## config.mk

```make
export PLATFORM = ihp-sg13g2
export DESIGN_NAME = icache_refill_writer
export DESIGN_NICKNAME = d
export VERILOG_FILES = /design/src/rtl/icache_refill_pkg.sv /design/src/rtl/icache_refill_writer.sv
export SDC_FILE = /design/constraint.sdc
export NUM_CORES = 1
export LEC_CHECK = 0
export BUFFER_PORTS_ARGS = -buffer_cell sg13g2_buf_4
export CAP_MARGIN = 25
export CORE_ASPECT_RATIO = 1.25
export CORE_MARGIN = 22
export CORE_UTILIZATION = 56
export DETAILED_ROUTE_END_ITERATION = 16
export HOLD_SLACK_MARGIN = 0.02
export MAX_ROUTING_LAYER = Metal4
export PLACE_DENSITY = 0.87
export RECOVER_POWER = 100
export SYNTH_ARGS = -nofsm -noshare
export SYNTH_HDL_FRONTEND = slang
export SYNTH_SLANG_ARGS = --single-unit
```

## constraint.sdc

```tcl
create_clock -name clk -period 2.7 [get_ports clk]
set_input_delay 0.405 -clock clk [delete_from_list [all_inputs] [get_ports clk]]
set_output_delay 0.405 -clock clk [all_outputs]
set_load 0.05 [all_outputs]
```

## src/rtl/icache_refill_pkg.sv

```systemverilog
// Shared types and default widths for the L1 instruction-cache refill writer.
package icache_refill_pkg;

  localparam int DEF_ADDR_WIDTH   = 5;
  localparam int DEF_OFFSET_WIDTH = 2;
  localparam int DEF_DATA_WIDTH   = 32;
  localparam int DEF_TAG_WIDTH    = 20;

  typedef enum logic [1:0] {
    IDLE,
    REQ,
    DATA,
    COMMIT
  } state_t;

  typedef struct packed {
    logic                     valid;
    logic [DEF_TAG_WIDTH-1:0] tag;
  } tag_entry_t;

endpackage

```

## src/rtl/icache_refill_writer.sv

```systemverilog
// Refill sequencer: requests a missed line from L2, streams its beats into the
// data array one word per cycle, and commits the tag entry after the last word.
module icache_refill_writer
  import icache_refill_pkg::*;
#(
  parameter int ADDR_WIDTH   = DEF_ADDR_WIDTH,
  parameter int OFFSET_WIDTH = DEF_OFFSET_WIDTH,
  parameter int DATA_WIDTH   = DEF_DATA_WIDTH,
  parameter int TAG_WIDTH    = DEF_TAG_WIDTH,
  localparam int IDX_W       = ADDR_WIDTH - OFFSET_WIDTH
) (
  input  logic                       clk,
  input  logic                       rst,
  input  logic                       refill_req_valid_i,
  output logic                       refill_req_ready_o,
  input  logic [IDX_W-1:0]           refill_req_index_i,
  input  logic [TAG_WIDTH-1:0]       refill_req_tag_i,
  output logic                       l2_req_valid_o,
  input  logic                       l2_req_ready_i,
  output logic [TAG_WIDTH+IDX_W-1:0] l2_req_line_o,
  input  logic                       l2_rsp_valid_i,
  output logic                       l2_rsp_ready_o,
  input  logic [DATA_WIDTH-1:0]      l2_rsp_data_i,
  output logic                       rf_we_o,
  output logic [ADDR_WIDTH-1:0]      rf_waddr_o,
  output logic [DATA_WIDTH-1:0]      rf_wdata_o,
  output logic                       tag_we_o,
  output logic [IDX_W-1:0]           tag_waddr_o,
  output logic [TAG_WIDTH:0]         tag_wdata_o,
  output logic                       busy_o,
  output logic                       done_o
);

  localparam int WPL = 2 ** OFFSET_WIDTH;
  localparam logic [OFFSET_WIDTH-1:0] CNT_LAST = OFFSET_WIDTH'(WPL - 1);

  state_t                  state;
  state_t                  state_nxt;
  logic [OFFSET_WIDTH-1:0] cnt;
  logic [IDX_W-1:0]        idx_q;
  logic [TAG_WIDTH-1:0]    tag_q;
  logic                    req_fire;
  logic                    l2_req_fire;
  logic                    beat_fire;
  logic                    last_beat;

  assign req_fire    = refill_req_valid_i & (state == IDLE);
  assign l2_req_fire = l2_req_ready_i & (state == REQ);
  assign beat_fire   = l2_rsp_valid_i & (state == DATA);
  assign last_beat   = beat_fire & (cnt == CNT_LAST);

  always_ff @(posedge clk) begin
    if (rst) state <= IDLE;
    else     state <= state_nxt;
  end

  always_comb begin
    state_nxt = state;
    case (state)
      IDLE:    if (refill_req_valid_i) state_nxt = REQ;
      REQ:     if (l2_req_ready_i) state_nxt = DATA;
      DATA:    if (l2_rsp_valid_i && (cnt == CNT_LAST)) state_nxt = COMMIT;
      COMMIT:  state_nxt = IDLE;
      default: state_nxt = IDLE;
    endcase
  end

  always_comb begin
    refill_req_ready_o = (state == IDLE);
    l2_rsp_ready_o     = (state == DATA);
    busy_o             = (state != IDLE);
  end

  // Miss address is data, held for the whole refill; no reset needed.
  always_ff @(posedge clk) begin
    if (req_fire) begin
      idx_q <= refill_req_index_i;
      tag_q <= refill_req_tag_i;
    end
  end

  always_ff @(posedge clk) begin
    if (rst) begin
      cnt            <= '0;
      rf_we_o        <= 1'b0;
      rf_waddr_o     <= '0;
      rf_wdata_o     <= '0;
      tag_we_o       <= 1'b0;
      tag_waddr_o    <= '0;
      tag_wdata_o    <= '0;
      l2_req_valid_o <= 1'b0;
      l2_req_line_o  <= '0;
      done_o         <= 1'b0;
    end else begin
      rf_we_o  <= beat_fire;
      tag_we_o <= 1'b0;
      done_o   <= 1'b0;
      // Invalidate the entry up front so a half-written line can never hit.
      if (req_fire) begin
        tag_we_o       <= 1'b1;
        tag_waddr_o    <= refill_req_index_i;
        tag_wdata_o    <= {1'b0, refill_req_tag_i};
        l2_req_valid_o <= 1'b1;
        l2_req_line_o  <= {refill_req_tag_i, refill_req_index_i};
      end
      if (l2_req_fire) begin
        l2_req_valid_o <= 1'b0;
        cnt            <= '0;
      end
      if (beat_fire) begin
        rf_waddr_o <= {idx_q, cnt};
        rf_wdata_o <= l2_rsp_data_i;
        cnt        <= cnt + 1'b1;
      end
      if (last_beat) begin
        tag_we_o    <= 1'b1;
        tag_waddr_o <= idx_q;
        tag_wdata_o <= {1'b1, tag_q};
        done_o      <= 1'b1;
      end
    end
  end

endmodule
```

==> results of run 1 <==
[stage by stage]
| step | util [%] | power, mW | hold WS (ps) |
|---|---|---|---|
| 5_1_grt | 79.3 | 4.40 | 110 |
| 3_3_place_gp | 77.6 | 2.90 | 286 |
| 4_1_cts | 83.7 | 4.32 | 123 |
| 6_report | 79.3 | 4.26 | 134 |
| 3_5_place_dp | 77.6 | 2.92 | 292 |
| 2_1_floorplan | - | 2.75 | 273 |
[cell families (layout without fill, tap and decap cells)]
family	count (synthesis)	in the layout	share of synthesized area [%]
flops	115	115	64.4
buf+inv	62	288	5.81
other cells	1	115	0.0830
compound gates	135	135	15.4
simple gates	167	167	14.3
[power groups by stage]
stage | Clock [mW] | Sequential, mW | Combinational, mW
2_1_floorplan | 0 | 2.59 | 0.157
3_3_place_gp | 0 | 2.51 | 0.399
3_5_place_dp | 0 | 2.51 | 0.409
4_1_cts | 1.42 | 2.49 | 0.412
5_1_grt | 1.50 | 2.49 | 0.406
6_report | 1.40 | 2.48 | 0.373
[registers in the layout, indices dropped and copies added (netlist names)]
register        flops
tag_waddr_o         3
rf_wdata_o         32
state               2
cnt                 2
tag_wdata_o        21
tag_q              20
idx_q               3
l2_req_valid_o      1
rf_waddr_o          5
done_o              1
tag_we_o            1
l2_req_line_o      23
rf_we_o             1
[final timing paths]
| path | end | slack (ps) | cells after the start |
|---|---|---|---|
| max | tag_wdata_o[1] | 1130 | 7 |
| min | l2_req_line_o[5] | 130 | 2 |
| max reg2reg | tag_wdata_o[1] | 1130 | 7 |
| min reg2reg | rf_wdata_o[25] | 290 | 2 |
[worst max-delay path, stage by stage (launching register included)]
cell      delay (ps)
dfrbpq_1         220
nand3b_1         140
nor2_1           270
buf_1            220
buf_1            170
buf_1            180
a21oi_1           70
a221oi_1         150
[cell usage in the layout, fill, tap and decap left out]
cell and instances:
a21oi_1 87, a221oi_1 23, and2_1 2, and3_1 1
buf_1 142, buf_4 92, buf_8 16, dfrbpq_1 115
inv_1 38, nand2_1 147, nand3_1 1, nand3b_1 2
nor2_1 7, nor2b_1 2, nor3_1 3, o21ai_1 25
or2_1 2, tiehi 115
[cell type report]
| type | count | area [sq um] | area share (%) |
|---|---|---|---|
| clock buffer | 49 | 856 | 7.13 |
| clock inverter | 13 | 70.8 | 0.589 |
| inverter | 25 | 136 | 1.13 |
| multi-input combinational | 302 | 2600 | 21.6 |
| sequential | 115 | 5630 | 46.9 |
| tie | 115 | 835 | 6.95 |
| timing repair buffer | 201 | 1890 | 15.7 |
[routing by layer]
layer / routed length, um / share of wire (%) / track usage (%)
Metal3: 8330 / 43 / 13.7
Metal5: 0 / 0 / -
Metal4: 460 / 2.4 / 0.256
Metal2: 10700 / 55 / 24.0
==> out/qor.csv, run 1 <==
stage,metric,value,unit
final_layout,n_fill_cell,649,
power,p_clk_share,33.0,%
power,power.share.switching,18.9,%
timing,hold_violations,0,
floorplanning,floorplan.tapcells,0,
global_route,grt_start_max_net_pins,17,
power,p_leak,271,nW
yosys,synth-seq-cells,115,
worst_hold_path,hold_class,input pin to register,
flow_run,timing.max_cap.violations,0,
worst_hold_path,min_from,rst,
placed_design,place_congestion,0.708,
floorplanning,design.core.area,15200,sq um
clock_network,postCtsSetupRepairBufs,0,
run_status,outcome,finished with violations,
clock_network,numCtsBuffers,49,
yosys,synth_most_common_cell,nand2_1,
worst_setup_path,cp-startpoint,state[0],
timing,grt_setup_unrepaired,no,
routing,drtAntennaViolNets,0,
worst_setup_path,r2r-start,state[0],
clock_network,root_buffer_cell,buf_4,
yosys,synth_seq_area_share,64.4,%
final_layout,nNetsFinal,869,
power,power_frac_comb,8.8,%
floorplanning,ios,151,
routing,via_per_inst,5.20,
timing,timing.slew.headroom,87.8,%
floorplanning,start_util,57.7,%
run_status,violations,max-fanout violations,
worst_setup_path,critPathKind,register to register,
floorplanning,die_width,156,um
timing,worst_clock_skew,7.78,ps
routing,dr.first_iter.drc_count,204,
worst_setup_path,critPathRequiredTime,2980,ps
clock_network,holdBufCountCts,0,
clock_network,htree_levels,5,
worst_setup_path,cp_max_fo,8,
routing,drtPass1Iterations,4,
clock_network,path_clk_slew,30,ps
yosys,synth.cell_area,8750,sq um
timing,setup_violations,0,
final_layout,antenna_cell_count,0,
floorplanning,floorplan_die_height,184,um
timing,achievable-frequency,636,MHz
global_route,antenna_found_initial,0,
yosys,synth.cells.most_frequent,"nand2_1, dfrbpq_1, a21oi_1, inv_1, o21ai_1",
power,sequentialPowerShare,58.3,%
yosys,synth_top_cell_by_area,dfrbpq_1,
global_route,track_usage,12.7,%
yosys,ys.warnings.count,1,
clock_network,clock_path_buffers,3,
timing,report.final.slew_viol_count,0,
floorplanning,dieArea,28600,sq um
timing,totalNegativeSetupSlack,0,ps
power,pwr_density_cell,355,nW/um^2
final_layout,layout.cell_area.non_filler,12000,sq um
power,net-switching-power,0.804,mW
worst_setup_path,timing.critical_path.arrival,1850,ps
clock_network,post_cts_resize_count,0,
final_layout,area.growth.synth_to_final,37.3,%
yosys,netlist.area_leader.share,64.4,%
yosys,synthesis.instances,480,
routing,remaining_drc_errors,0,
placed_design,port_buffers,150,
routing,dr_total_vias,4260,
yosys,syn_area_per_cell,18.2,sq um
global_route,remaining_global_route_overflow,0,
routing,wirelength,19.5,mm
timing,worst_slack,1130,ps
yosys,synth-main-ff-cell,dfrbpq_1,
power,max-vdd-ir-drop,0.00401,V
placed_design,dpl_worst_slack,1060,ps
clock_network,insertion_delay,430,ps
final_layout,layout-drive-gt1-share,13.2,%
global_route,first_global_vias,4405,
clock_network,cts_tree,done,
clock_network,cts.sink_count,115,
yosys,top_cells_by_area_in_the_synthesized_netlist,"dfrbpq_1, nand2_1, a21oi_1, a221oi_1, o21ai_1",
timing,tightest_slew,306,ps
worst_setup_path,critPathLaunchType,register,
placed_design,dp.cells,758,
placed_design,place_hpwl,15.5,mm
power,p_int,3.46,mW
global_route,wire_length_of_the_first_global_routing_pass,29.6,mm
timing,final_min_period_over_clock_period,58.2,%
routing,drt-wirelength-per-cell,23.7,um
floorplanning,row_count,36,
final_layout,finalNonFillerCells,820,
yosys,synthDistinctLibCells,20,
timing,min_period,1570,ps
worst_setup_path,end_kind,register,
placed_design,placed_cell_area,11800,sq um
timing,number_of_max_fanout_violations_in_the_final_report,1,
(Power assumes the default switching activity.)
==> run 2: changes to the inputs <==
CORE_UTILIZATION = 47   (was 56)
PLACE_DENSITY = 0.78   (was 0.87)
clock period = 1.26 ns   (was 2.7 ns; I/O delays follow)
==> run 2 against run 1 <==
Effect of this change:
- the run still ends with max-fanout violations unresolved
- register-to-register slack got worse by 1000 ps
- flip-flop and latch count did not move
- die area rose by 14%
- sequential power rose by 120%
- clock-buffer cell count did not move
- non-clock buffer count rose by 64
- sequential share of layout area fell by 5.6 points
- first-iteration DRC count rose by 22%
- clock power rose to 3.7 times the previous value
- largest cell class unchanged
==> out/qor.csv, run 2 (same netlist as run 1, synthesis figures left out) <==
stage,metric,value,unit,change
run_status,outcome,finished with violations,,
run_status,violations,max-fanout violations,,
floorplanning,start_util,47.5,%,-10 points
final_layout,area.growth.synth_to_final,55.8,%,
routing,wirelength,22.0,mm,+13%
timing,timing.slew.headroom,89.9,%,+2.1 points
timing,achievable-frequency,859,MHz,
placed_design,port_buffers,150,,unchanged
clock_network,numCtsBuffers,49,,unchanged
floorplanning,row_count,40,,+11%
floorplanning,die_width,166,um,+6.6%
worst_setup_path,rrSetupSlack,110,ps,-1020 ps
routing,remaining_drc_errors,0,,unchanged
final_layout,biggestRegsByFlops,"rf_wdata_o (32), l2_req_line_o (23), tag_wdata_o (21)",,
power,p_leak,416,nW,+54%
routing,drt-wirelength-per-cell,24.9,um,+5.1%
placed_design,place_hpwl,15.8,mm,+2.0%
final_layout,nNetsFinal,933,,+7.4%
global_route,remaining_global_route_overflow,0,,unchanged
worst_setup_path,critPathLaunchType,register,,
timing,tightest_slew,254,ps,-51.8 ps
final_layout,n_fill_cell,803,,+24%
final_layout,mostFrequentLayoutCell,nand2_1,,
power,pwr_density_cell,843,nW/um^2,+140%
final_layout,antenna_cell_count,0,,unchanged
worst_setup_path,timing.critical_path.arrival,980,ps,-870 ps
worst_setup_path,critPathKind,register to output port,,
clock_network,insertion_delay,360,ps,-70 ps
worst_setup_path,cp_slowest_stage_delay,210,ps,-60 ps
final_layout,largest_reg_flops,32,,unchanged
worst_setup_path,end_kind,output port,,
timing,grt_setup_unrepaired,no,,
timing,setup_violations,0,,unchanged
global_route,first_global_vias,4852,,+10%
worst_setup_path,worstRegToRegCells,6,,-1
floorplanning,floorplan_die_height,197,um,+7.0%
routing,dr.first_iter.drc_count,248,,+22%
worst_setup_path,sum_of_buffers_and_inverters_on_the_critical_path,3,,unchanged
clock_network,postCtsSetupRepairBufs,0,,unchanged
clock_network,cts_tree,done,,
routing,dr_total_vias,4629,,+8.7%
clock_network,clock_path_buffers,3,,unchanged
power,max-vdd-ir-drop,0.0303,V,+650%
placed_design,dpl_worst_slack,58.1,ps,-1010 ps
placed_design,place_congestion,0.750,,+5.9%
global_route,antenna_found_initial,0,,unchanged
worst_hold_path,hold_depth,3,,+1
routing,drtPass1Iterations,4,,unchanged
worst_hold_path,hold_class,input pin to register,,
floorplanning,dieArea,32600,sq um,+14%
clock_network,htree_levels,5,,unchanged
worst_setup_path,critPathRequiredTime,1070,ps,-1910 ps
worst_hold_path,min_from,refill_req_tag_i[4],,
floorplanning,design.core.area,18400,sq um,+22%
timing,hold_violations,0,,unchanged
global_route,wire_length_of_the_first_global_routing_pass,34.0,mm,+15%
timing,whs,34.5,ps,-99.4 ps
timing,min_period,1160,ps,
routing,drtAntennaViolNets,0,,unchanged
final_layout,most_flops_register,rf_wdata_o,,
worst_setup_path,crit_family,buffers and inverters,,
global_route,track_usage,12.7,%,about the same
timing,final_min_period_over_clock_period,92.4,%,
timing,worst_clock_skew,6.27,ps,-1.51 ps
timing,report.final.slew_viol_count,0,,unchanged
worst_setup_path,crit_path_cell_trace,"nor2_1, buf_1, inv_1, buf_2",,
flow_run,timing.max_cap.violations,0,,unchanged
routing,via_per_inst,5.24,,+0.80%
floorplanning,floorplan.tapcells,0,,unchanged
clock_network,path_clk_slew,20,ps,about the same
worst_setup_path,cp_max_fo,6,,-2
timing,totalNegativeSetupSlack,0,ps,unchanged
final_layout,layout-drive-gt1-share,14.7,%,+1.5 points
global_route,grt_start_max_net_pins,17,,unchanged
floorplanning,ios,151,,unchanged
clock_network,root_buffer_cell,buf_8,,
timing,number_of_max_fanout_violations_in_the_final_report,1,,unchanged
worst_setup_path,r2r-start,state[1],,
worst_setup_path,timing.critical_path.slowest_stage_cell,dfrbpq_1,,
final_layout,highest_count_cells_in_the_layout_ignoring_fill_and_taps,"nand2_1, buf_1, dfrbpq_1, tiehi, a21oi_1",,
timing,worst_slack,95.8,ps,-1030 ps
clock_network,cts.sink_count,115,,unchanged
worst_setup_path,critical_path_depth,4,,-3
worst_setup_path,cp-startpoint,state[0],,
-- run 2: changes by cell type in the layout (fill, tap and decap cells not counted) --
cell           before  now
and2_1              2    1
and2_2              0    1
buf_1             142  138
buf_16              0   16
buf_2               0   18
buf_4              92   59
buf_8              16   34
dlygate4sd3_1       0   49
nand2_1           147  146
nand2_2             0    1
nor2_1              7    6
nor2_2              0    1
-- run 2: timing repair --
item | CTS | global route
setup endpoints to repair | 0 | 40
endpoints found under the hold margin | 56 | 1
gates resized for setup | 0 | 7
hold buffers | 48 | 1
-- run 2: power by group --
group	switching, mW	internal [mW]
combinational	0.587	0.347
clock	1.44	3.78
sequential	0.0728	5.27
-- run 2: layout make-up --
class,count,area (sq um),share of cell area [%]
tie,115,835,6.12
timing repair buffer,265,2840,20.9
clock buffer,49,1500,11.0
multi-input combinational,302,2610,19.1
inverter,25,136,0.998
sequential,115,5630,41.3
clock inverter,13,70.8,0.519
-- run 2: final timing paths --
kind                           end
hold reg to reg   l2_req_line_o[6]
setup / recovery            busy_o
hold / removal            tag_q[4]
setup reg to reg    rf_wdata_o[19]
-- run 2: layer usage --
metal,GRT usage (%),vias up,routed length [um]
Metal5,-,-,0
Metal4,0.167,0,525
Metal2,23.7,2138,12000
Metal1,-,2384,-
Metal3,13.9,107,9550
-- run 2: worst reg2reg max path: stages, from the launching register on --
cell      delay (ps)
dfrbpq_1         210
nor2b_1          180
and2_1           130
buf_1            150
buf_1            180
nand2_1          100
a21oi_1           80
-- run 2: stage by stage --
step                utilization (%)  instances  power [mW]  cell area (sq um)
global route                   73.9        884        11.8              13600
global placement               64.5        773        6.25              11900
finish                         73.9        884        11.5              13600
detailed placement             64.5        773        6.28              11900
floorplan                         -        594        5.88               9580
CTS                            77.3        883        11.6              14300
==> run 3: changes to the inputs <==
ABC_AREA = 1   (was not set)
CORE_UTILIZATION = 48   (was 47)
==> run 3 against run 2 <==
Effect of this change:
- the run still ends with max-fanout violations unresolved
- die area up 1.9%
- fmax down 3.5%
- clock power up 1%
- synthesized cell count up 10%
- register-to-register slack worse by 60 ps
- clock skew about the same
- final cell count up 0.79%
==> out/qor.csv, run 3 <==
stage,metric,value,unit,change
timing,grt_setup_unrepaired,yes,,
final_layout,largest_reg_flops,32,,unchanged
timing,tightest_slew,254,ps,+0.130 ps
worst_setup_path,critPathRequiredTime,1480,ps,+410 ps
floorplanning,design.core.area,18700,sq um,+1.2%
floorplanning,dieArea,33300,sq um,+1.9%
yosys,synth.cell_area,9160,sq um,+4.7%
power,max-vdd-ir-drop,0.0243,V,-20%
yosys,synth_top_cell_by_area,dfrbpq_1,,
final_layout,area.growth.synth_to_final,45.2,%,
final_layout,mostFrequentLayoutCell,buf_1,,
global_route,antenna_found_initial,0,,unchanged
final_layout,most_flops_register,rf_wdata_o,,
clock_network,cts_tree,done,,
timing,setup_violations,0,,unchanged
timing,totalNegativeSetupSlack,0,ps,unchanged
worst_setup_path,critPathKind,register to register,,
timing,timing.slew.headroom,89.9,%,about the same
yosys,synth-seq-cells,115,,unchanged
floorplanning,floorplan_die_height,198,um,+0.97%
routing,drtPass1Iterations,5,,+1
worst_setup_path,end_kind,register,,
routing,maxUsedRoutingLayer,Metal4,,
timing,worst_slack,53.9,ps,-41.9 ps
global_route,grt_start_max_net_pins,17,,unchanged
yosys,synth.cells.most_frequent,"dfrbpq_1, a21oi_1, nand2_1, nand3_1, inv_1",,
run_status,outcome,finished with violations,,
routing,wirelength,22.1,mm,+0.15%
routing,remaining_drc_errors,0,,unchanged
yosys,synthDistinctLibCells,18,,-10%
final_layout,highest_count_cells_in_the_layout_ignoring_fill_and_taps,"buf_1, dfrbpq_1, tiehi",,
routing,dr_total_vias,4718,,+1.9%
routing,drt-wirelength-per-cell,24.8,um,-0.64%
worst_setup_path,cp_max_fo,8,,+2
final_layout,antenna_cell_count,0,,unchanged
power,post-layout-total-power,11.5,mW,+0.30%
flow_run,timing.max_cap.violations,0,,unchanged
run_status,violations,max-fanout violations,,
final_layout,layout-drive-gt1-share,15.0,%,+0.33 points
timing,achievable-frequency,829,MHz,-3.5%
floorplanning,floorplan.tapcells,0,,unchanged
placed_design,place_congestion,0.720,,-4.0%
routing,detailroute.wirelength.metal4,663,um,+26%
worst_hold_path,hold_class,input pin to register,,
clock_network,cts.sink_count,115,,unchanged
worst_setup_path,critPathLaunchType,register,,
floorplanning,ios,151,,unchanged
timing,number_of_max_fanout_violations_in_the_final_report,1,,unchanged
clock_network,insertion_delay,360,ps,about the same
global_route,remaining_global_route_overflow,0,,unchanged
yosys,netlist.area_leader.share,61.5,%,-2.9 points
power,p_leak,439,nW,+5.5%
routing,via_per_inst,5.30,,+1.1%
clock_network,root_buffer_cell,buf_8,,
yosys,synthesis.instances,529,,+10%
yosys,ys.warnings.count,1,,unchanged
timing,hold_violations,0,,unchanged
final_layout,post-route-util,71.3,%,-2.6 points
yosys,synth_seq_area_share,61.5,%,-2.9 points
timing,whs,36.2,ps,+1.70 ps
yosys,synth_most_common_cell,dfrbpq_1,,
final_layout,nNetsFinal,940,,+0.75%
global_route,track_usage,12.3,%,-0.38 points
clock_network,path_clk_slew,20,ps,about the same
routing,detail_route.wirelength.metal2,12.1,mm,+0.64%
clock_network,htree_levels,5,,unchanged
placed_design,dpl_worst_slack,127,ps,+68.7 ps
clock_network,numCtsBuffers,49,,unchanged
routing,dr.first_iter.drc_count,257,,+3.6%
placed_design,port_buffers,150,,unchanged
placed_design,place_hpwl,16.7,mm,+5.9%
worst_setup_path,timing.critical_path.arrival,1430,ps,+450 ps
yosys,synth-main-ff-cell,dfrbpq_1,,
global_route,first_global_vias,4848,,-0.082%
floorplanning,start_util,49.1,%,+1.7 points
timing,min_period,1210,ps,+41.9 ps
yosys,syn_area_per_cell,17.3,sq um,-5.0%
routing,detailroute.wirelength.metal3,9.37,mm,-1.9%
power,pwr_density_cell,867,nW/um^2,+2.8%
timing,worst_clock_skew,6.44,ps,+0.171 ps
timing,final_min_period_over_clock_period,95.7,%,+3.3 points
routing,drtAntennaViolNets,0,,unchanged
final_layout,biggestRegsByFlops,"rf_wdata_o (32), l2_req_line_o (23), tag_wdata_o (21)",,
yosys,top_cells_by_area_in_the_synthesized_netlist,"dfrbpq_1, a21oi_1, nand3_1, o21ai_1, nand2_1",,
floorplanning,die_width,168,um,+0.92%
global_route,wire_length_of_the_first_global_routing_pass,33.2,mm,-2.2%
clock_network,clock_path_buffers,3,,unchanged
timing,report.final.slew_viol_count,0,,unchanged
floorplanning,row_count,40,,unchanged
[run 3: timing repair]
action                     4_1_cts  5_1_grt
hold endpoints to repair         9        2
setup buffers                    0        3
resized for setup                2        2
hold buffers                     7        2
setup endpoints to repair        2        3
pin swaps                        0        1
[run 3: stage by stage]
| step | cell area, sq um | std cells |
|---|---|---|
| global route | 13300 | 891 |
| global placement | 12200 | 817 |
| finish | 13300 | 891 |
| detailed placement | 12200 | 817 |
| floorplan | 9990 | 643 |
| CTS | 13900 | 886 |
[run 3: logic make-up (layout without fill, tap and decap cells)]
| kind of cell | count (synthesis) | count (layout) | synth area share [%] |
|---|---|---|---|
| buffers and inverters | 106 | 354 | 9.09 |
| other | 1 | 115 | 0.0792 |
| and+or+nand+nor | 158 | 158 | 14.3 |
| AOI/OAI and AO/OA | 149 | 149 | 15.1 |
| DFF | 115 | 115 | 61.5 |
[run 3: path summary, 6_finish.rpt]
| kind | start | to | slack, ps | cells after the start |
|---|---|---|---|---|
| setup / recovery | state[0] | tag_waddr_o[0] | 50 | 7 |
| hold / removal | l2_rsp_data_i[27] | rf_wdata_o[27] | 40 | 3 |
| setup reg to reg | state[0] | tag_waddr_o[0] | 50 | 7 |
| hold reg to reg | rf_wdata_o[23] | rf_wdata_o[23] | 280 | 2 |
[run 3: routing by layer]
metal / global-route usage [%] / vias up
Metal1: - / 2441
Metal2: 22.9 / 2158
Metal3: 13.4 / 119
Metal4: 0.302 / 0
Metal5: - / -
[run 3: report_power, final]
group	total, mW	internal, mW	switching (mW)
logic	0.922	0.289	0.634
clock network	5.27	3.78	1.48
registers	5.34	5.27	0.0699
[run 3: final cells by class]
cell class / instances / area (sq um)
flip-flops and latches: 115 / 5630
fillers: 844 / 5350
multi-input cells: 307 / 2690
repair buffers: 227 / 2210
clock buffers: 49 / 1500
tie cells: 115 / 835
inverters: 65 / 359
clock inverters: 13 / 70.8
[run 3: critical path, stage by stage (launching register included)]
cell	delay [ps]
dfrbpq_1	220
nor2_2	100
buf_1	90
nand2_2	80
buf_1	150
buf_1	190
nand3_1	140
a21oi_1	120
